==> src/rtl/div_operand_stage.sv <==
// -----------------------------------------------------------------------------
// div_operand_stage
//
// Registered wrapper around a combinational 16/8 restoring array divider.
// Operands arrive on a valid/ready handshake and are held in an operand
// register (S1) that drives the array. One cycle later the array result is
// captured in a result register (S2). S2 also carries divide-by-zero and
// quotient-overflow flags and is presented on a second valid/ready handshake.
//
// Optional feature, enabled by defining DIV_STAGE_STATS_EN:
//   three saturating 16-bit counters of delivered results, cleared by stats_clr.
//
// Parameters:
//   NW  dividend width (must be 2*DW)
//   DW  divisor / quotient / remainder width
//
// Ports:
//   clk, rst              clock (rising edge), asynchronous active-high reset
//   in_valid/in_ready     operand handshake
//   in_n, in_d            dividend, divisor
//   arr_n, arr_d          registered operands driven to the array
//   arr_q, arr_r          array quotient / remainder (combinational from arr_*)
//   out_valid/out_ready   result handshake
//   out_q, out_r          quotient, remainder
//   out_dz, out_ovf       divisor was zero, quotient does not fit in DW bits
//   stats_clr             (DIV_STAGE_STATS_EN) synchronous counter clear
//   stat_ops/dz/ovf       (DIV_STAGE_STATS_EN) delivered result counters
// -----------------------------------------------------------------------------
module div_operand_stage #(
    parameter int NW = 16,
    parameter int DW = 8
) (
    input  logic          clk,
    input  logic          rst,
    input  logic          in_valid,
    output logic          in_ready,
    input  logic [NW-1:0] in_n,
    input  logic [DW-1:0] in_d,
    output logic [NW-1:0] arr_n,
    output logic [DW-1:0] arr_d,
    input  logic [DW-1:0] arr_q,
    input  logic [DW-1:0] arr_r,
    output logic          out_valid,
    input  logic          out_ready,
    output logic [DW-1:0] out_q,
    output logic [DW-1:0] out_r,
    output logic          out_dz,
    output logic          out_ovf
`ifdef DIV_STAGE_STATS_EN
    ,
    input  logic          stats_clr,
    output logic [15:0]   stat_ops,
    output logic [15:0]   stat_dz,
    output logic [15:0]   stat_ovf
`endif
);

    // S1: operand register
    logic          s1_valid_q, s1_valid_d;
    logic [NW-1:0] arr_n_q, arr_n_d;
    logic [DW-1:0] arr_d_q, arr_d_d;
    logic          s1_dz_q, s1_dz_d;
    logic          s1_ovf_q, s1_ovf_d;

    // S2: result register
    logic          out_valid_q, out_valid_d;
    logic [DW-1:0] out_q_q, out_q_d;
    logic [DW-1:0] out_r_q, out_r_d;
    logic          out_dz_q, out_dz_d;
    logic          out_ovf_q, out_ovf_d;

    logic s2_free;
    logic s1_adv;
    logic accept;
    logic in_dz;

    // NOTE: every signal assigned in always_comb gets a default before any
    // condition; a path that leaves one unassigned would infer a latch.
    always_comb begin
        s2_free  = ~out_valid_q | out_ready;
        s1_adv   = s1_valid_q & s2_free;
        // No skid buffer: S1 can take a new pair if empty or emptying now.
        in_ready = ~s1_valid_q | s2_free;
        accept   = in_valid & in_ready;
        in_dz    = (in_d == '0);

        // Idle S1 holds its operands so the array output never toggles.
        s1_valid_d = s1_valid_q;
        arr_n_d    = arr_n_q;
        arr_d_d    = arr_d_q;
        s1_dz_d    = s1_dz_q;
        s1_ovf_d   = s1_ovf_q;

        if (s1_adv) begin
            s1_valid_d = 1'b0;
        end
        // Accept after advance so a same-cycle refill keeps S1 full.
        if (accept) begin
            s1_valid_d = 1'b1;
            arr_n_d    = in_n;
            arr_d_d    = in_d;
            s1_dz_d    = in_dz;
            // Quotient fits in DW bits only if the upper dividend half < d.
            s1_ovf_d   = ~in_dz & (in_n[NW-1:DW] >= in_d);
        end
    end

    always_comb begin
        out_valid_d = out_valid_q;
        out_q_d     = out_q_q;
        out_r_d     = out_r_q;
        out_dz_d    = out_dz_q;
        out_ovf_d   = out_ovf_q;

        if (out_valid_q && out_ready) begin
            out_valid_d = 1'b0;
        end
        if (s1_adv) begin
            out_valid_d = 1'b1;
            out_dz_d    = s1_dz_q;
            out_ovf_d   = s1_ovf_q;
            if (s1_dz_q) begin
                // The array result is meaningless for d == 0; report the
                // saturated quotient and the low dividend half as remainder.
                out_q_d = '1;
                out_r_d = arr_n_q[DW-1:0];
            end else if (s1_ovf_q) begin
                out_q_d = '1;
                out_r_d = arr_r;
            end else begin
                out_q_d = arr_q;
                out_r_d = arr_r;
            end
        end
    end

    // NOTE: the datapath registers are reset along with the valid bits so the
    // array sees defined operands and outputs read as zero straight after reset.
    always_ff @(posedge clk or posedge rst) begin
        if (rst) begin
            s1_valid_q  <= 1'b0;
            arr_n_q     <= '0;
            arr_d_q     <= '0;
            s1_dz_q     <= 1'b0;
            s1_ovf_q    <= 1'b0;
            out_valid_q <= 1'b0;
            out_q_q     <= '0;
            out_r_q     <= '0;
            out_dz_q    <= 1'b0;
            out_ovf_q   <= 1'b0;
        end else begin
            // NOTE: non-blocking assignments so every register samples the
            // pre-edge value of the others, whatever the statement order.
            s1_valid_q  <= s1_valid_d;
            arr_n_q     <= arr_n_d;
            arr_d_q     <= arr_d_d;
            s1_dz_q     <= s1_dz_d;
            s1_ovf_q    <= s1_ovf_d;
            out_valid_q <= out_valid_d;
            out_q_q     <= out_q_d;
            out_r_q     <= out_r_d;
            out_dz_q    <= out_dz_d;
            out_ovf_q   <= out_ovf_d;
        end
    end

    assign arr_n     = arr_n_q;
    assign arr_d     = arr_d_q;
    assign out_valid = out_valid_q;
    assign out_q     = out_q_q;
    assign out_r     = out_r_q;
    assign out_dz    = out_dz_q;
    assign out_ovf   = out_ovf_q;

`ifdef DIV_STAGE_STATS_EN
    logic [15:0] stat_ops_q, stat_ops_d;
    logic [15:0] stat_dz_q, stat_dz_d;
    logic [15:0] stat_ovf_q, stat_ovf_d;
    logic        out_fire;

    always_comb begin
        out_fire   = out_valid_q & out_ready;
        stat_ops_d = stat_ops_q;
        stat_dz_d  = stat_dz_q;
        stat_ovf_d = stat_ovf_q;

        // Clear takes priority over an increment in the same cycle.
        if (stats_clr) begin
            stat_ops_d = '0;
            stat_dz_d  = '0;
            stat_ovf_d = '0;
        end else if (out_fire) begin
            if (stat_ops_q != 16'hFFFF) stat_ops_d = stat_ops_q + 16'd1;
            if (out_dz_q && stat_dz_q != 16'hFFFF) stat_dz_d = stat_dz_q + 16'd1;
            if (out_ovf_q && stat_ovf_q != 16'hFFFF) stat_ovf_d = stat_ovf_q + 16'd1;
        end
    end

    always_ff @(posedge clk or posedge rst) begin
        if (rst) begin
            stat_ops_q <= '0;
            stat_dz_q  <= '0;
            stat_ovf_q <= '0;
        end else begin
            stat_ops_q <= stat_ops_d;
            stat_dz_q  <= stat_dz_d;
            stat_ovf_q <= stat_ovf_d;
        end
    end

    assign stat_ops = stat_ops_q;
    assign stat_dz  = stat_dz_q;
    assign stat_ovf = stat_ovf_q;
`endif

endmodule

==> config.mk <==
export PLATFORM = ihp-sg13g2
export DESIGN_NAME = div_operand_stage
export DESIGN_NICKNAME = d
export VERILOG_FILES = /design/src/rtl/div_operand_stage.sv
export SDC_FILE = /design/constraint.sdc
export NUM_CORES = 1
export LEC_CHECK = 0
export ABC_AREA = 1
export ABC_CLOCK_PERIOD_IN_PS = 3500
export BUFFER_PORTS_ARGS = -buffer_cell sg13g2_buf_4
export CAP_MARGIN = 5
export CELL_PAD_IN_SITES_DETAIL_PLACEMENT = 1
export CELL_PAD_IN_SITES_GLOBAL_PLACEMENT = 2
export CORE_ASPECT_RATIO = 0.6
export CORE_MARGIN = 22
export CORE_UTILIZATION = 35
export CTS_BUF_LIST = sg13g2_buf_8
export CTS_CLUSTER_DIAMETER = 120
export DETAILED_ROUTE_END_ITERATION = 10
export PLACE_DENSITY_LB_ADDON = 0.1
export SLEW_MARGIN = 10
export SYNTH_ARGS = -nofsm -noshare
export SYNTH_HDL_FRONTEND = slang
export SYNTH_SLANG_ARGS = --single-unit
==> constraint.sdc <==
create_clock -name clk -period 3.5 [get_ports clk]
set_input_delay 1.05 -clock clk [delete_from_list [all_inputs] [get_ports clk]]
set_output_delay 1.05 -clock clk [all_outputs]
set_load 0.05 [all_outputs]
==> ihp-sg13g2_excerpts/config.mk <==
# From ihp-sg13g2/config.mk (excerpt)
# The design's config.mk overrides what is set with ?=.
export DONT_USE_CELLS += \
sg13g2_lgcp_1 \
sg13g2_sighold \
sg13g2_slgcp_1 \
sg13g2_dfrbp_2
export IO_PLACER_V ?= Metal2
export IO_PLACER_H ?= Metal3
export CORE_MARGIN ?= 17.5
export PLACE_DENSITY ?= 0.65
export MIN_ROUTING_LAYER    ?= Metal2
export MAX_ROUTING_LAYER    ?= Metal5
==> ihp-sg13g2_excerpts/tech.lef <==
# From ihp-sg13g2/lef/sg13g2_tech.lef (excerpt)
LAYER Metal2
  TYPE ROUTING ;
  DIRECTION VERTICAL ;
  PITCH 0.48 ;
  WIDTH 0.20 ;
END Metal2
LAYER Metal3
  TYPE ROUTING ;
  DIRECTION HORIZONTAL ;
  PITCH 0.42 ;
  WIDTH 0.20 ;
END Metal3
LAYER Metal4
  TYPE ROUTING ;
  DIRECTION VERTICAL ;
  PITCH 0.48 ;
  WIDTH 0.20 ;
END Metal4
LAYER Metal5
  TYPE ROUTING ;
  DIRECTION HORIZONTAL ;
  PITCH 0.42 ;
  WIDTH 0.20 ;
END Metal5
# From ihp-sg13g2/lef/sg13g2_stdcell.lef (excerpt)
SITE CoreSite
  CLASS CORE ;
  SIZE 0.48 BY 3.78 ;
END CoreSite
==> ihp-sg13g2_excerpts/setRC.tcl <==
# From ihp-sg13g2/setRC.tcl (excerpt)
# kohm/um and pF/um, for estimates until the routed wires are extracted.
set_layer_rc -layer Metal2 -resistance 2.53519E-03 -capacitance 1.69121E-04
set_layer_rc -layer Metal3 -resistance 1.54329E-03 -capacitance 1.82832E-04
set_layer_rc -layer Metal4 -resistance 6.31424E-04 -capacitance 1.66454E-04
set_layer_rc -layer Metal5 -resistance 6.84051E-04 -capacitance 8.57431E-05
set_wire_rc -signal -resistance 2.07259E-03 -capacitance 1.73072E-04
set_wire_rc -clock -resistance 2.48603E-03 -capacitance 1.44812E-04
==> ihp-sg13g2_excerpts/cells.lib <==
/* Excerpt of the cell library that the flow read, with its values unchanged. It holds, for a
   selection of cell families, the type with the most instances after synthesis (run 1). It also
   covers part of the worst setup path after layout (run 1). Delay tables are given for some arcs of
   that path, cut to the rows and columns near its slews and loads. Other cells, attributes and
   tables are omitted. */
/* ihp-sg13g2/lib/sg13g2_stdcell_typ_1p20V_25C.lib */
library (sg13g2_stdcell_typ_1p20V_25C) {
  delay_model : table_lookup;
  capacitive_load_unit (1,pf);
  leakage_power_unit : "1pW";
  time_unit : "1ns";
  voltage_unit : "1V";
  nom_temperature : 25;
  nom_voltage : 1.2;
  operating_conditions (sg13g2_stdcell_typ_1p20V_25C) {
    process : 1;
    temperature : 25;
    voltage : 1.2;
  }
  lu_table_template (TIMING_DELAY_7x7ds1) {
    variable_1 : input_net_transition;
    variable_2 : total_output_net_capacitance;
  }
  cell (sg13g2_buf_4) {
    area : 14.5152;
    pin (X) {
      direction : "output";
      function : "A";
      max_capacitance : 1.2;
      timing () {
        related_pin : "A";
        timing_sense : positive_unate;
        timing_type : combinational;
        cell_fall (TIMING_DELAY_7x7ds1) {
          index_1 ("0.0186, 0.0966, 0.174");
          index_2 ("0.001, 0.0936");
          values ( \
            "0.0624446, 0.126646", \
            "0.0998451, 0.165055", \
            "0.124525, 0.191821" \
          );
        }
      }
    }
    pin (A) {
      direction : "input";
      capacitance : 0.00370215;
    }
  }
  cell (sg13g2_dfrbpq_1) {
    area : 48.9888;
    cell_leakage_power : 510.516;
    pin (Q) {
      direction : "output";
      function : "IQ";
      max_capacitance : 0.3;
    }
    pin (CLK) {
      direction : "input";
      capacitance : 0.00276968;
    }
    pin (D) {
      direction : "input";
      capacitance : 0.00141962;
    }
    pin (RESET_B) {
      direction : "input";
      capacitance : 0.00508666;
    }
    ff (IQ,IQN) {
      clear : "RESET_B'";
      clocked_on : "CLK";
      next_state : "D";
    }
  }
  cell (sg13g2_inv_1) {
    area : 5.4432;
    cell_leakage_power : 63.0032;
    pin (Y) {
      direction : "output";
      function : "!(A)";
      max_capacitance : 0.3;
    }
    pin (A) {
      direction : "input";
      capacitance : 0.00286745;
    }
  }
  cell (sg13g2_inv_2) {
    area : 7.2576;
    pin (Y) {
      direction : "output";
      function : "!(A)";
      max_capacitance : 0.6;
      timing () {
        related_pin : "A";
        timing_sense : negative_unate;
        timing_type : combinational;
        cell_rise (TIMING_DELAY_7x7ds1) {
          index_1 ("0.0186, 0.0966");
          index_2 ("0.001, 0.0468");
          values ( \
            "0.0178818, 0.0843021", \
            "0.0336635, 0.126716" \
          );
        }
      }
    }
    pin (A) {
      direction : "input";
      capacitance : 0.00567488;
    }
  }
  cell (sg13g2_nand2_1) {
    area : 7.2576;
    cell_leakage_power : 81.2456;
    pin (Y) {
      direction : "output";
      function : "!(A*B)";
      max_capacitance : 0.3;
    }
    pin (A) {
      direction : "input";
      capacitance : 0.00288593;
    }
    pin (B) {
      direction : "input";
      capacitance : 0.00297812;
    }
  }
  cell (sg13g2_nand3_1) {
    area : 9.072;
    pin (Y) {
      direction : "output";
      function : "!(A*B*C)";
      max_capacitance : 0.3;
      timing () {
        related_pin : "A";
        timing_sense : negative_unate;
        timing_type : combinational;
        cell_fall (TIMING_DELAY_7x7ds1) {
          index_1 ("0.0186, 0.0966");
          index_2 ("0.001, 0.0234, 0.039");
          values ( \
            "0.0439296, 0.180243, 0.273306", \
            "0.0694206, 0.217081, 0.310674" \
          );
        }
      }
    }
    pin (A) {
      direction : "input";
      capacitance : 0.00287977;
    }
    pin (B) {
      direction : "input";
      capacitance : 0.00300949;
    }
    pin (C) {
      direction : "input";
      capacitance : 0.00297917;
    }
  }
  cell (sg13g2_o21ai_1) {
    area : 9.072;
    cell_leakage_power : 126.64;
    pin (Y) {
      direction : "output";
      function : "!((A1+A2)*B1)";
      max_capacitance : 0.3;
    }
    pin (A1) {
      direction : "input";
      capacitance : 0.00337155;
    }
    pin (A2) {
      direction : "input";
      capacitance : 0.0033406;
    }
    pin (B1) {
      direction : "input";
      capacitance : 0.00320963;
    }
  }
}
### Yosys cells after proc, flatten, opt, wreduce, memory -nomap -nowiden

Index checks and enable logic that the tools add are counted.

| word-level totals | value |
|---|---|
| output and inout port bits | 44 |
| logic and storage cells | 30 |
| register bits | 46 |

| cells by class | value |
|---|---|
| bitwise operators | 8 |
| magnitude comparators | 1 |
| reductions and logical operators | 4 |
| multiplexer cells | 7 |

Operator list:

| cell | count |
|---|---|
| $mux 8 | 3 |
| $ge 8x8->1 | 1 |
| $logic_not 8->1 | 1 |
| $mux 1 | 4 |
| $reduce_bool 2->1 | 2 |
| $and 1x1->1 | 3 |
| $not 1->1 | 3 |
| $or 1x1->1 | 2 |
| $logic_and 1x1->1 | 1 |

### Longest topological paths before layout

Gate-level depths: netlist (run 1).

| logic depth | value |
|---|---|
| depth in word-level cells | 5 |
| gate-level depth with buffers | 11 |
| gate-level depth less buffers | 11 |

### Least setup slack after synthesis (run 1)

OpenSTA, ideal clock, no wires.

| path | value |
|---|---|
| path type | input -> output |
| from | input port out_ready |
| to | output port in_ready |
| setup slack | 0.992 ns |
| buffers on the path | 0 |
| data required time | 2.450 ns |
| data arrival time | 1.458 ns |
| stages on the path | 2 |
| cells stage by stage | inv_2 > nand3_1 |

| between the ends | value |
|---|---|
| cells in the longest elaborated chain, start to end | 2 |

Ends and longest elaborated chain:

| element | line | RTL |
|---|---|---|
| start: declaration | 44 | `input logic out_ready,` |
| $or 1x1->1 | 80 | `s2_free = ~out_valid_q \| out_ready;` |
| $or 1x1->1 | 83 | `in_ready = ~s1_valid_q \| s2_free;` |
| end: declaration | 36 | `output logic in_ready,` |

Every way passes these cells.

### Final worst setup path (run 1)

Ends and elaborated chain as after synthesis.

### Cells and area after synthesis (run 1), for the excerpt's cell types

Cells by type:

| cell type | count | area of all instances (µm²) |
|---|---|---|
| dfrbpq_1 | 46 | 2,253.5 |
| o21ai_1 | 39 | 353.8 |
| nand2_1 | 32 | 232.2 |
| inv_1 | 20 | 108.9 |
| inv_2 | 3 | 21.8 |
| nand3_1 | 2 | 18.1 |
| buf_4 | 1 | 14.5 |
| types not in the excerpt (12) | 59 | 696.7 |
| total | 202 | 3,699.5 |

### Cell delays on the worst setup path of the routed design (run 1)

With extracted wires. A load is pins plus wire; the timer also models wire resistance, so a delay can differ from the table's value at that load.

| start of the path | value |
|---|---|
| path type | input -> output |
| input arrival | 1.0500 ns |

Arc by arc:

| cell type | pins | edges | wire delay to the input (ns) | input slew (ns) | load capacitance (pF) | arc delay (ns) |
|---|---|---|---|---|---|---|
| buf_4 | A -> X | fall -> fall | 0.0001 | 0.0001 | 0.0059 | 0.0570 |
| inv_2 | A -> Y | fall -> rise | 0.0000 | 0.0192 | 0.0070 | 0.0268 |
| nand3_1 | A -> Y | rise -> fall | 0.0000 | 0.0212 | 0.0158 | 0.1352 |
| buf_4 | A -> X | fall -> fall | 0.0001 | 0.1500 | 0.0536 | 0.1541 |

| at the end point | value |
|---|---|
| data arrival time | 1.4242 ns |
| data required time | 2.4500 ns |
| setup slack | 1.0258 ns |

==> impl_metrics.tcl, run 1 <==
set metrics [dict create \
    status "completed" \
    fmax_ghz 0.4042 \
    syn_to_final_growth_pct 40.26 \
    finalMaxSlewViolations 0 \
    ys_types 19 \
    postLayoutCellArea_um2 5189 \
    seqCellArea_um2 2253 \
    clock_skew_ps 2.129 \
    endpoint_kind "primary output" \
    yosys_register_bits 46 \
    first_pass_iters 4 \
    cap_violations 0 \
    vias 1660 \
    required_ps 2450 \
    crit_slowest_cell "buf_4" \
    cts_sinks 46 \
    yosys_warnings 1 \
    cp_max_fo 3 \
    cts-hold-fix-buffers 0 \
    synth.area.top_cells "dfrbpq_1, o21ai_1, mux2_1, nand2_1, inv_1" \
    tightestPinTransition_ps 252.5 \
    fill_cells 668 \
    path_clk_slew_ps 30 \
    start_util_pct 36.94 \
    dp_hpwl_mm 7.456 \
    ys.flop_type "dfrbpq_1" \
    critPathArrivalTime_ps 1420 \
    drt_wl_total_mm 8.964 \
    hp-class "reg2reg" \
    worst-path-buf-inv 3 \
    clock_latency_ps 170 \
    syn_nets 246 \
    report.final.setup_viol 0 \
    setup_tns_ps 0 \
    syn_inst 202 \
    tap_cells 0 \
    cts_tree "done" \
    min_period_over_period_pct 70.69 \
    cts_root_buffer "buf_8" \
    syn_area_um2 3700 \
    grt_pass1_vias 1939 \
    slew-limit-headroom_pct 89.93 \
    cp-start-kind "primary input" \
    rsz0062_at_grt "no" \
    cts_setup_buffers 0 \
    dieArea_um2 21850 \
    viasPerCell 5.372 \
    avgSynthCellArea_um2 18.31 \
    grtUsageTotal_pct 5.791 \
    cts_max_level 3 \
    finalCriticalPeriod_ps 2474 \
    crit_top_cell "buf_4" \
    critical_path_class "in2out" \
    multi_input_area_um2 1196 \
    hold_path_startpoint "arr_d[7]" \
    holdPathEnd "arr_d[7]" \
    p_per_area_nw_per_um2 312.8 \
    ir_drop_mv 2.091 \
    num_rows 20 \
    whs_path_depth 2 \
    grt_max_degree 9 \
    crit_family "buffers and inverters" \
    place_ws_ps 1018 \
    place_inst 298 \
    dpl-instance-area_um2 4966 \
    grt_pass1_wl_mm 13.92 \
    antennaDiodeCount 0 \
    fin_cells 309 \
    numCtsBuffers 9 \
    worst_slack_ps 1026 \
    first_iter_violations 59 \
    numPortBuffers 87 \
    yosys.area.top_type "dfrbpq_1" \
    synth-seq-area-share_pct 60.91 \
    io_pins 88 \
    r2r_slack_ps 2230 \
    die_width_um 176.7 \
    ant_nets 0 \
    route.detailed.drc 0 \
    critPathMaxStageDelay_ps 150 \
    finalNetCount 353 \
    wire_per_inst_um 29.01 \
    p_leak_nw 313.9 \
    grt_overflow 0 \
    rr_startpoint "out_valid" \
    antenna_found_initial 0 \
    hold_violations 0 \
    yosysMostFrequentCell "dfrbpq_1" \
    cts_buffer_depth 2 \
    cts_resized 0 \
    r2r.worst_path.cells 5 \
    globalplace.congestion 0.5539 \
    path_cells "buf_4 > inv_2 > nand3_1 > buf_4" \
    yosysTopAreaCellShare_pct 60.91 \
    drv_fanout 0 \
    drive_gt1_share_pct 33.01 \
    synthTopCellsByCount "dfrbpq_1, o21ai_1, nand2_1" \
    crit_start "out_ready" \
    core_um2 10020 \
    dieHeight_um 123.6 \
    r2r-end "arr_n[3]" \
]
[worst max-delay path by stage]
| stage | end | slack, ps | cells after the start |
|---|---|---|---|
| after floorplan | in_ready | 990 | 2 |
| after global placement | in_ready | 1050 | 4 |
| after detailed placement | in_ready | 1020 | 4 |
| after CTS | in_ready | 1010 | 4 |
| after global routing | in_ready | 1000 | 4 |
| final | in_ready | 1030 | 4 |
[registers in the layout, summed over array words and instances (netlist names)]
signal and cells:
s1_ovf_q 1, out_r 8, out_ovf 1, arr_n 16, s1_valid_q 1, out_dz 1
out_q 8, s1_dz_q 1, arr_d 8, out_valid 1
[through the flow]
stage | power, W | hold WS [ps] | util (%)
5_1_grt | 0.001691 | 317.8 | 51.81
3_5_place_dp | 0.001315 | 285.2 | 49.58
2_1_floorplan | 0.001129 | 270.6 | -
6_report | 0.001623 | 291.3 | 51.81
3_3_place_gp | 0.001310 | 281.9 | 49.58
4_1_cts | 0.001643 | 295.3 | 51.81
[worst register-to-register path, stage delays in order (launching register included)]
cell	delay, ps
dfrbpq_1	190
nand3_1	160
nand2_2	140
buf_1	200
buf_1	250
mux2_1	210
[placed cells by master (no fill, tap or decap)]
cell type,n
a21oi_1,8
a22oi_1,2
buf_1,17
buf_4,87
buf_8,9
dfrbpq_1,46
inv_1,22
inv_2,3
mux2_1,14
nand2_1,32
nand2_2,2
nand2b_1,8
nand3_1,2
nor2_1,14
nor2_2,1
nor4_1,2
o21ai_1,39
xnor2_1,1
[logic make-up after synthesis]
family | count (synthesis) | share of synthesized area (%)
and+or+nand+nor | 61 | 12.95
AOI/OAI and AO/OA | 49 | 12.11
buffers and inverters | 31 | 6.768
xor gates and xnor gates | 1 | 0.3924
DFF | 46 | 60.91
muxes | 14 | 6.866
[metal layers]
metal,GRT usage (%),up-vias,wire [um]
Metal5,0,-,0
Metal4,0,0,5
Metal3,9.608,5,4123
Metal2,14.05,740,4836
Metal1,-,915,-
[power breakdown]
part	switching, W	internal [W]
Sequential	0.0000395	0.000832
Clock	0.000132	0.000191
Combinational	0.000265	0.000164
Total	0.000436	0.00119
[cell type report]
type / count / share of cell area [%]
clock inverter: 2 / 0.2098
sequential: 46 / 43.43
clock buffer: 9 / 4.091
multi-input combinational: 125 / 23.04
timing repair buffer: 104 / 26.71
inverter: 23 / 2.517
Note: power is estimated with default switching activity, not from simulation.
==> run 2, diff against run 1 <==
Settings changed: ABC_CLOCK_PERIOD_IN_PS 3500 to 2100, CORE_UTILIZATION 35 to 29.
Clock period 3.5 ns to 2.1 ns, I/O delays scaled along.
==> run 2 against run 1 <==
  * Clock power rose by 65%
  * Sequential share of layout area fell by 0.15 points
  * Sequential power rose by 66%
  * Die area rose by 14%
  * Highest routed layer unchanged
==> impl_metrics.tcl, run 2 (synthesis results as in run 1) <==
set metrics [dict create \
    grt_pass1_wl_mm 13.85 \
    finalCriticalPeriod_ps 1628 \
    cts_buffer_depth 2 \
    dieArea_um2 24960 \
    start_util_pct 30.59 \
    dpl-instance-area_um2 4984 \
    clock_latency_ps 170 \
    grt_max_degree 9 \
    cts_root_buffer "buf_8" \
    fmax_ghz 0.6142 \
    globalplace.congestion 0.5613 \
    fill_cells 825 \
    cp_max_fo 3 \
    hold_violations 0 \
    slew-limit-headroom_pct 90.47 \
    rr_startpoint "out_valid" \
    ir_drop_mv 4.353 \
    dp_hpwl_mm 7.685 \
    finalMaxSlewViolations 0 \
    place_ws_ps 455.2 \
    core_um2 12090 \
    tap_cells 0 \
    vias 1675 \
    viasPerCell 5.386 \
    die_width_um 189.8 \
    cts_sinks 46 \
    tightestPinTransition_ps 238.8 \
    grt_overflow 0 \
    status "completed" \
    postLayoutCellArea_um2 5207 \
    rsz0062_at_grt "no" \
    clock_skew_ps 2.212 \
    route.detailed.drc 0 \
    drv_fanout 0 \
    grt_pass1_vias 2005 \
    final_common_cell "buf_4" \
    path_cells "buf_4 > inv_2 > nand3_1 > buf_4" \
    wire_per_inst_um 29.09 \
    crit_family "buffers and inverters" \
    antenna_found_initial 0 \
    cp-start-kind "primary input" \
    crit_start "out_ready" \
    crit_slowest_cell "buf_4" \
    mostFrequentLayoutCells "buf_4, dfrbpq_1, o21ai_1" \
    numCtsBuffers 9 \
    worst_slack_ps 471.9 \
    num_rows 22 \
    report.final.setup_viol 0 \
    required_ps 1470 \
    cap_violations 0 \
    setup_tns_ps 0 \
    drt_wl_total_mm 9.048 \
    cts_resized 0 \
    min_period_over_period_pct 77.53 \
    cts_max_level 3 \
    antennaDiodeCount 0 \
    first_pass_iters 3 \
    first_iter_violations 45 \
    drive_gt1_share_pct 33.44 \
    p_per_area_nw_per_um2 518.8 \
    hp-class "reg2reg" \
    cts-hold-fix-buffers 0 \
    cts_setup_buffers 0 \
    hold_path_startpoint "arr_d[0]" \
    worst-path-buf-inv 3 \
    cts_tree "done" \
    ant_nets 0 \
    dieHeight_um 131.5 \
    critical_path_class "in2out" \
    path_clk_slew_ps 30 \
    endpoint_kind "primary output" \
    numPortBuffers 87 \
    finalNetCount 355 \
    largest_reg_flops 16 \
    p_leak_nw 444.0 \
    grtUsageTotal_pct 5.082 \
    crit_top_cell "buf_4" \
    critPathMaxStageDelay_ps 150 \
    syn_to_final_growth_pct 40.76 \
    io_pins 88 \
    critPathArrivalTime_ps 1000 \
]
## run 2: worst paths after layout
kind	end	slack (ps)	cells past startpoint
setup reg to reg	arr_n[0]	1080	4
max in group asynchronous	arr_n[1]	840	4
min in group asynchronous	arr_n[11]	790	2
hold / removal	arr_d[0]	290	2
hold reg to reg	arr_d[0]	290	2
setup / recovery	in_ready	470	4
## run 2: layout make-up
cell class	instances	area, um2	area share (%)
flip-flops and latches	46	2253	43.28
repair buffers	106	1404	26.97
multi-input cells	125	1196	22.96
clock buffers	9	212.3	4.077
inverters	23	130.6	2.509
clock inverters	2	10.89	0.2091
## run 2: power by group
group | switching (W) | internal, W | total, W
logic | 0.000441 | 0.000275 | 0.000715
registers | 0.0000653 | 0.00139 | 0.00145
clock network | 0.000216 | 0.000318 | 0.000534
total | 0.000722 | 0.00198 | 0.00270
## run 2: worst reg2reg max path: cells and delay by family, from the launching register on
| kind | cells | stage delay [ps] |
|---|---|---|
| multiplexers | 1 | 210 |
| flip-flops | 1 | 190 |
| buffers and inverters | 1 | 230 |
| AND/OR/NAND/NOR | 2 | 270 |
## run 2: per-layer routing
metal / routed length, um / GRT usage (%) / share of wire (%)
Metal2: 4265 / 10.82 / 47
Metal3: 4776 / 9.595 / 53
Metal4: 6 / 0 / 0.066
Metal5: 0 / 0 / 0
## run 2: per-stage QoR
stage          power [W]  cells  hold WS (ps)  util, %
3_5_place_dp    0.002196    300         288.4    41.21
2_1_floorplan   0.001882    202         270.6        -
3_3_place_gp    0.002194    300         285.7    41.21
6_report        0.002702    311         293.5    43.05
5_1_grt         0.002817    311         308.2    43.05
4_1_cts         0.002740    311         296.4    43.05
==> run 3, diff against run 2 <==
Settings changed: ABC_AREA 1 to 0, ABC_CLOCK_PERIOD_IN_PS 2100 to 1700, CORE_UTILIZATION 29 to 33.
Clock period 2.1 ns to 1.7 ns, I/O delays scaled along.
==> run 3 against run 2 <==
  * Sequential share of layout area is essentially flat
  * Flip-flop and latch count unchanged
  * Cell count shrank 5.1%
  * Synthesized area decreased by 0.83%
  * Setup slack got worse by 270 ps
  * Global-route usage grew 0.35 points
==> impl_metrics.tcl, run 3 <==
set metrics [dict create \
    grt-busiest-layer "Metal2" \
    grt_pass1_vias 1932 \
    yosys.area.top_type "dfrbpq_1" \
    ant_nets 0 \
    critPathMaxStageDelay_ps 240 \
    cp_max_fo 5 \
    die_width_um 180.1 \
    synth_simple_gate_area_share_pct 12.66 \
    globalplace.congestion 0.5395 \
    cts_buffer_depth 2 \
    syn_inst 186 \
    numCtsBuffers 9 \
    cts_tree "done" \
    route.detailed.drc 0 \
    fmax_ghz 0.6686 \
    avgSynthCellArea_um2 19.72 \
    cp-start-kind "primary input" \
    hp-class "reg2reg" \
    gr-usage-metal4_pct 0 \
    synth_comb_area_leader "simple AND/OR/NAND/NOR gates" \
    report.final.setup_viol 0 \
    vias 1673 \
    grt_max_degree 9 \
    slew-limit-headroom_pct 90.16 \
    grtUsagemetal2_pct 11.56 \
    syn_nets 230 \
    min_period_over_period_pct 87.98 \
    setup_tns_ps 0 \
    dieArea_um2 22640 \
    wire_per_inst_um 30.54 \
    cts-hold-fix-buffers 0 \
    grt_pass1_wl_mm 13.36 \
    cts_max_level 3 \
    mostFrequentLayoutCells "buf_4, dfrbpq_1, o21ai_1" \
    grt_overflow 0 \
    first_iter_violations 45 \
    power.total_w 0.003036 \
    yosysTopAreaCellShare_pct 61.43 \
    finalNetCount 339 \
    path_clk_slew_ps 30 \
    synthTopCellsByCount "dfrbpq_1, o21ai_1, mux2_1, nand2_1, a21oi_1" \
    critical_path_class "in2out" \
    critPathArrivalTime_ps 990 \
    endpoint_kind "primary output" \
    crit_slowest_cell "nand3b_1" \
    antenna_found_initial 0 \
    clock_latency_ps 170 \
    synth-seq-area-share_pct 61.43 \
    cts_sinks 46 \
    synth.mux.area_fraction_pct 9.397 \
    cts_resized 0 \
    num_rows 21 \
    viasPerCell 5.671 \
    hold_violations 0 \
    yosys.area_share.xor_xnor_pct 0 \
    dp_hpwl_mm 7.584 \
    drive_gt1_share_pct 34.24 \
    yosysMostFrequentCell "dfrbpq_1" \
    finalCriticalPeriod_ps 1496 \
    p_leak_nw 366.2 \
    tightestPinTransition_ps 246.8 \
    syn_to_final_growth_pct 42.04 \
    cts_setup_buffers 0 \
    syn_area_um2 3669 \
    clock_skew_ps 1.870 \
    ys_types 19 \
    drv_fanout 0 \
    yosys_register_bits 46 \
    antennaDiodeCount 0 \
    status "completed" \
    core_um2 10780 \
    first_pass_iters 4 \
    cts_root_buffer "buf_8" \
    ys.flop_type "dfrbpq_1" \
    io_pins 88 \
    finalMaxSlewViolations 0 \
    crit_top_cell "buf_4" \
    yosys_warnings 1 \
    cap_violations 0 \
    grtUsageTotal_pct 5.436 \
    synth_compound_area_share_pct 10.78 \
    ir_drop_mv 8.265 \
    fill_cells 711 \
    path_cells "buf_4 > nand3b_1 > buf_4" \
    drt_wl_total_mm 9.010 \
    dieHeight_um 125.7 \
    required_ps 1190 \
    start_util_pct 34.02 \
    largest_reg_flops 16 \
    grt_use_metal3_pct 10.28 \
    tap_cells 0 \
    rsz0062_at_grt "no" \
    final_common_cell "buf_4" \
    numPortBuffers 87 \
    p_per_area_nw_per_um2 582.6 \
    synth.area.top_cells "dfrbpq_1, mux2_1, o21ai_1, a21oi_1, nand2_1" \
]
==> run 3: changes by cell type after synthesis, moves of 4 or more <==
cell	previous run	this run
nor4_1	2	11
buf_1	1	6
nor2_1	14	1
nand2_1	32	19
inv_1	20	16
mux2_1	14	19
o21ai_1	39	21
a21oi_1	8	17
nor2b_1	0	10
==> run 3: final timing paths <==
kind	start	cells past startpoint	end	slack, ps
max	out_ready	3	in_ready	200
min	out_r[2]	2	out_r[2]	280
max reg2reg	out_valid	4	arr_n[2]	560
min reg2reg	out_r[2]	2	out_r[2]	280
max in group asynchronous	rst	4	arr_n[6]	630
min in group asynchronous	rst	2	arr_n[11]	730
==> run 3: where the power goes <==
part | internal (W) | switching [W]
clock | 0.000392 | 0.000261
combinational | 0.000278 | 0.000407
sequential | 0.00163 | 0.0000647
total | 0.00230 | 0.000733
==> run 3: stage by stage <==
step                util [%]  area [um2]  worst slack (ps)  std cells  hold WS (ps)
finish                 48.33        5211             204.3        295         284.2
global route           48.33        5211             166.0        295         297.8
CTS                    48.33        5211             188.9        295         290.8
detailed placement     46.26        4988             169.6        284         282.8
global placement       46.26        4988             209.4        284         276.4
floorplan                  -        3669             178.8        186         283.2
==> run 3: kinds of logic after synthesis <==
| logic type | count (synthesis) |
|---|---|
| multiplexers | 19 |
| buffers and inverters | 27 |
| AO/OA/AOI/OAI | 42 |
| flip-flops | 46 |
| AND/OR/NAND/NOR | 52 |
==> run 3: routing by layer <==
metal	routed length, um	share of wire (%)	vias up
Metal2	4221	47	774
Metal5	0	0	-
Metal1	-	-	895
Metal3	4782	53	4
Metal4	6	0.067	0
==> run 3: final cells by class <==
class                   instances  area, um2  share of cell area [%]
clock inverters                 2      10.89                  0.2089
multi-input cells             113       1205                   23.12
flip-flops and latches         46       2253                   43.25
inverters                      16      87.09                   1.671
repair buffers                109       1442                   27.68
clock buffers                   9      212.3                   4.074
==> run 3: worst max-delay path: cells and delay by family <==
family	cells	cell delay, ps
buffers and inverters	2	240
AND/OR/NAND/NOR	1	240
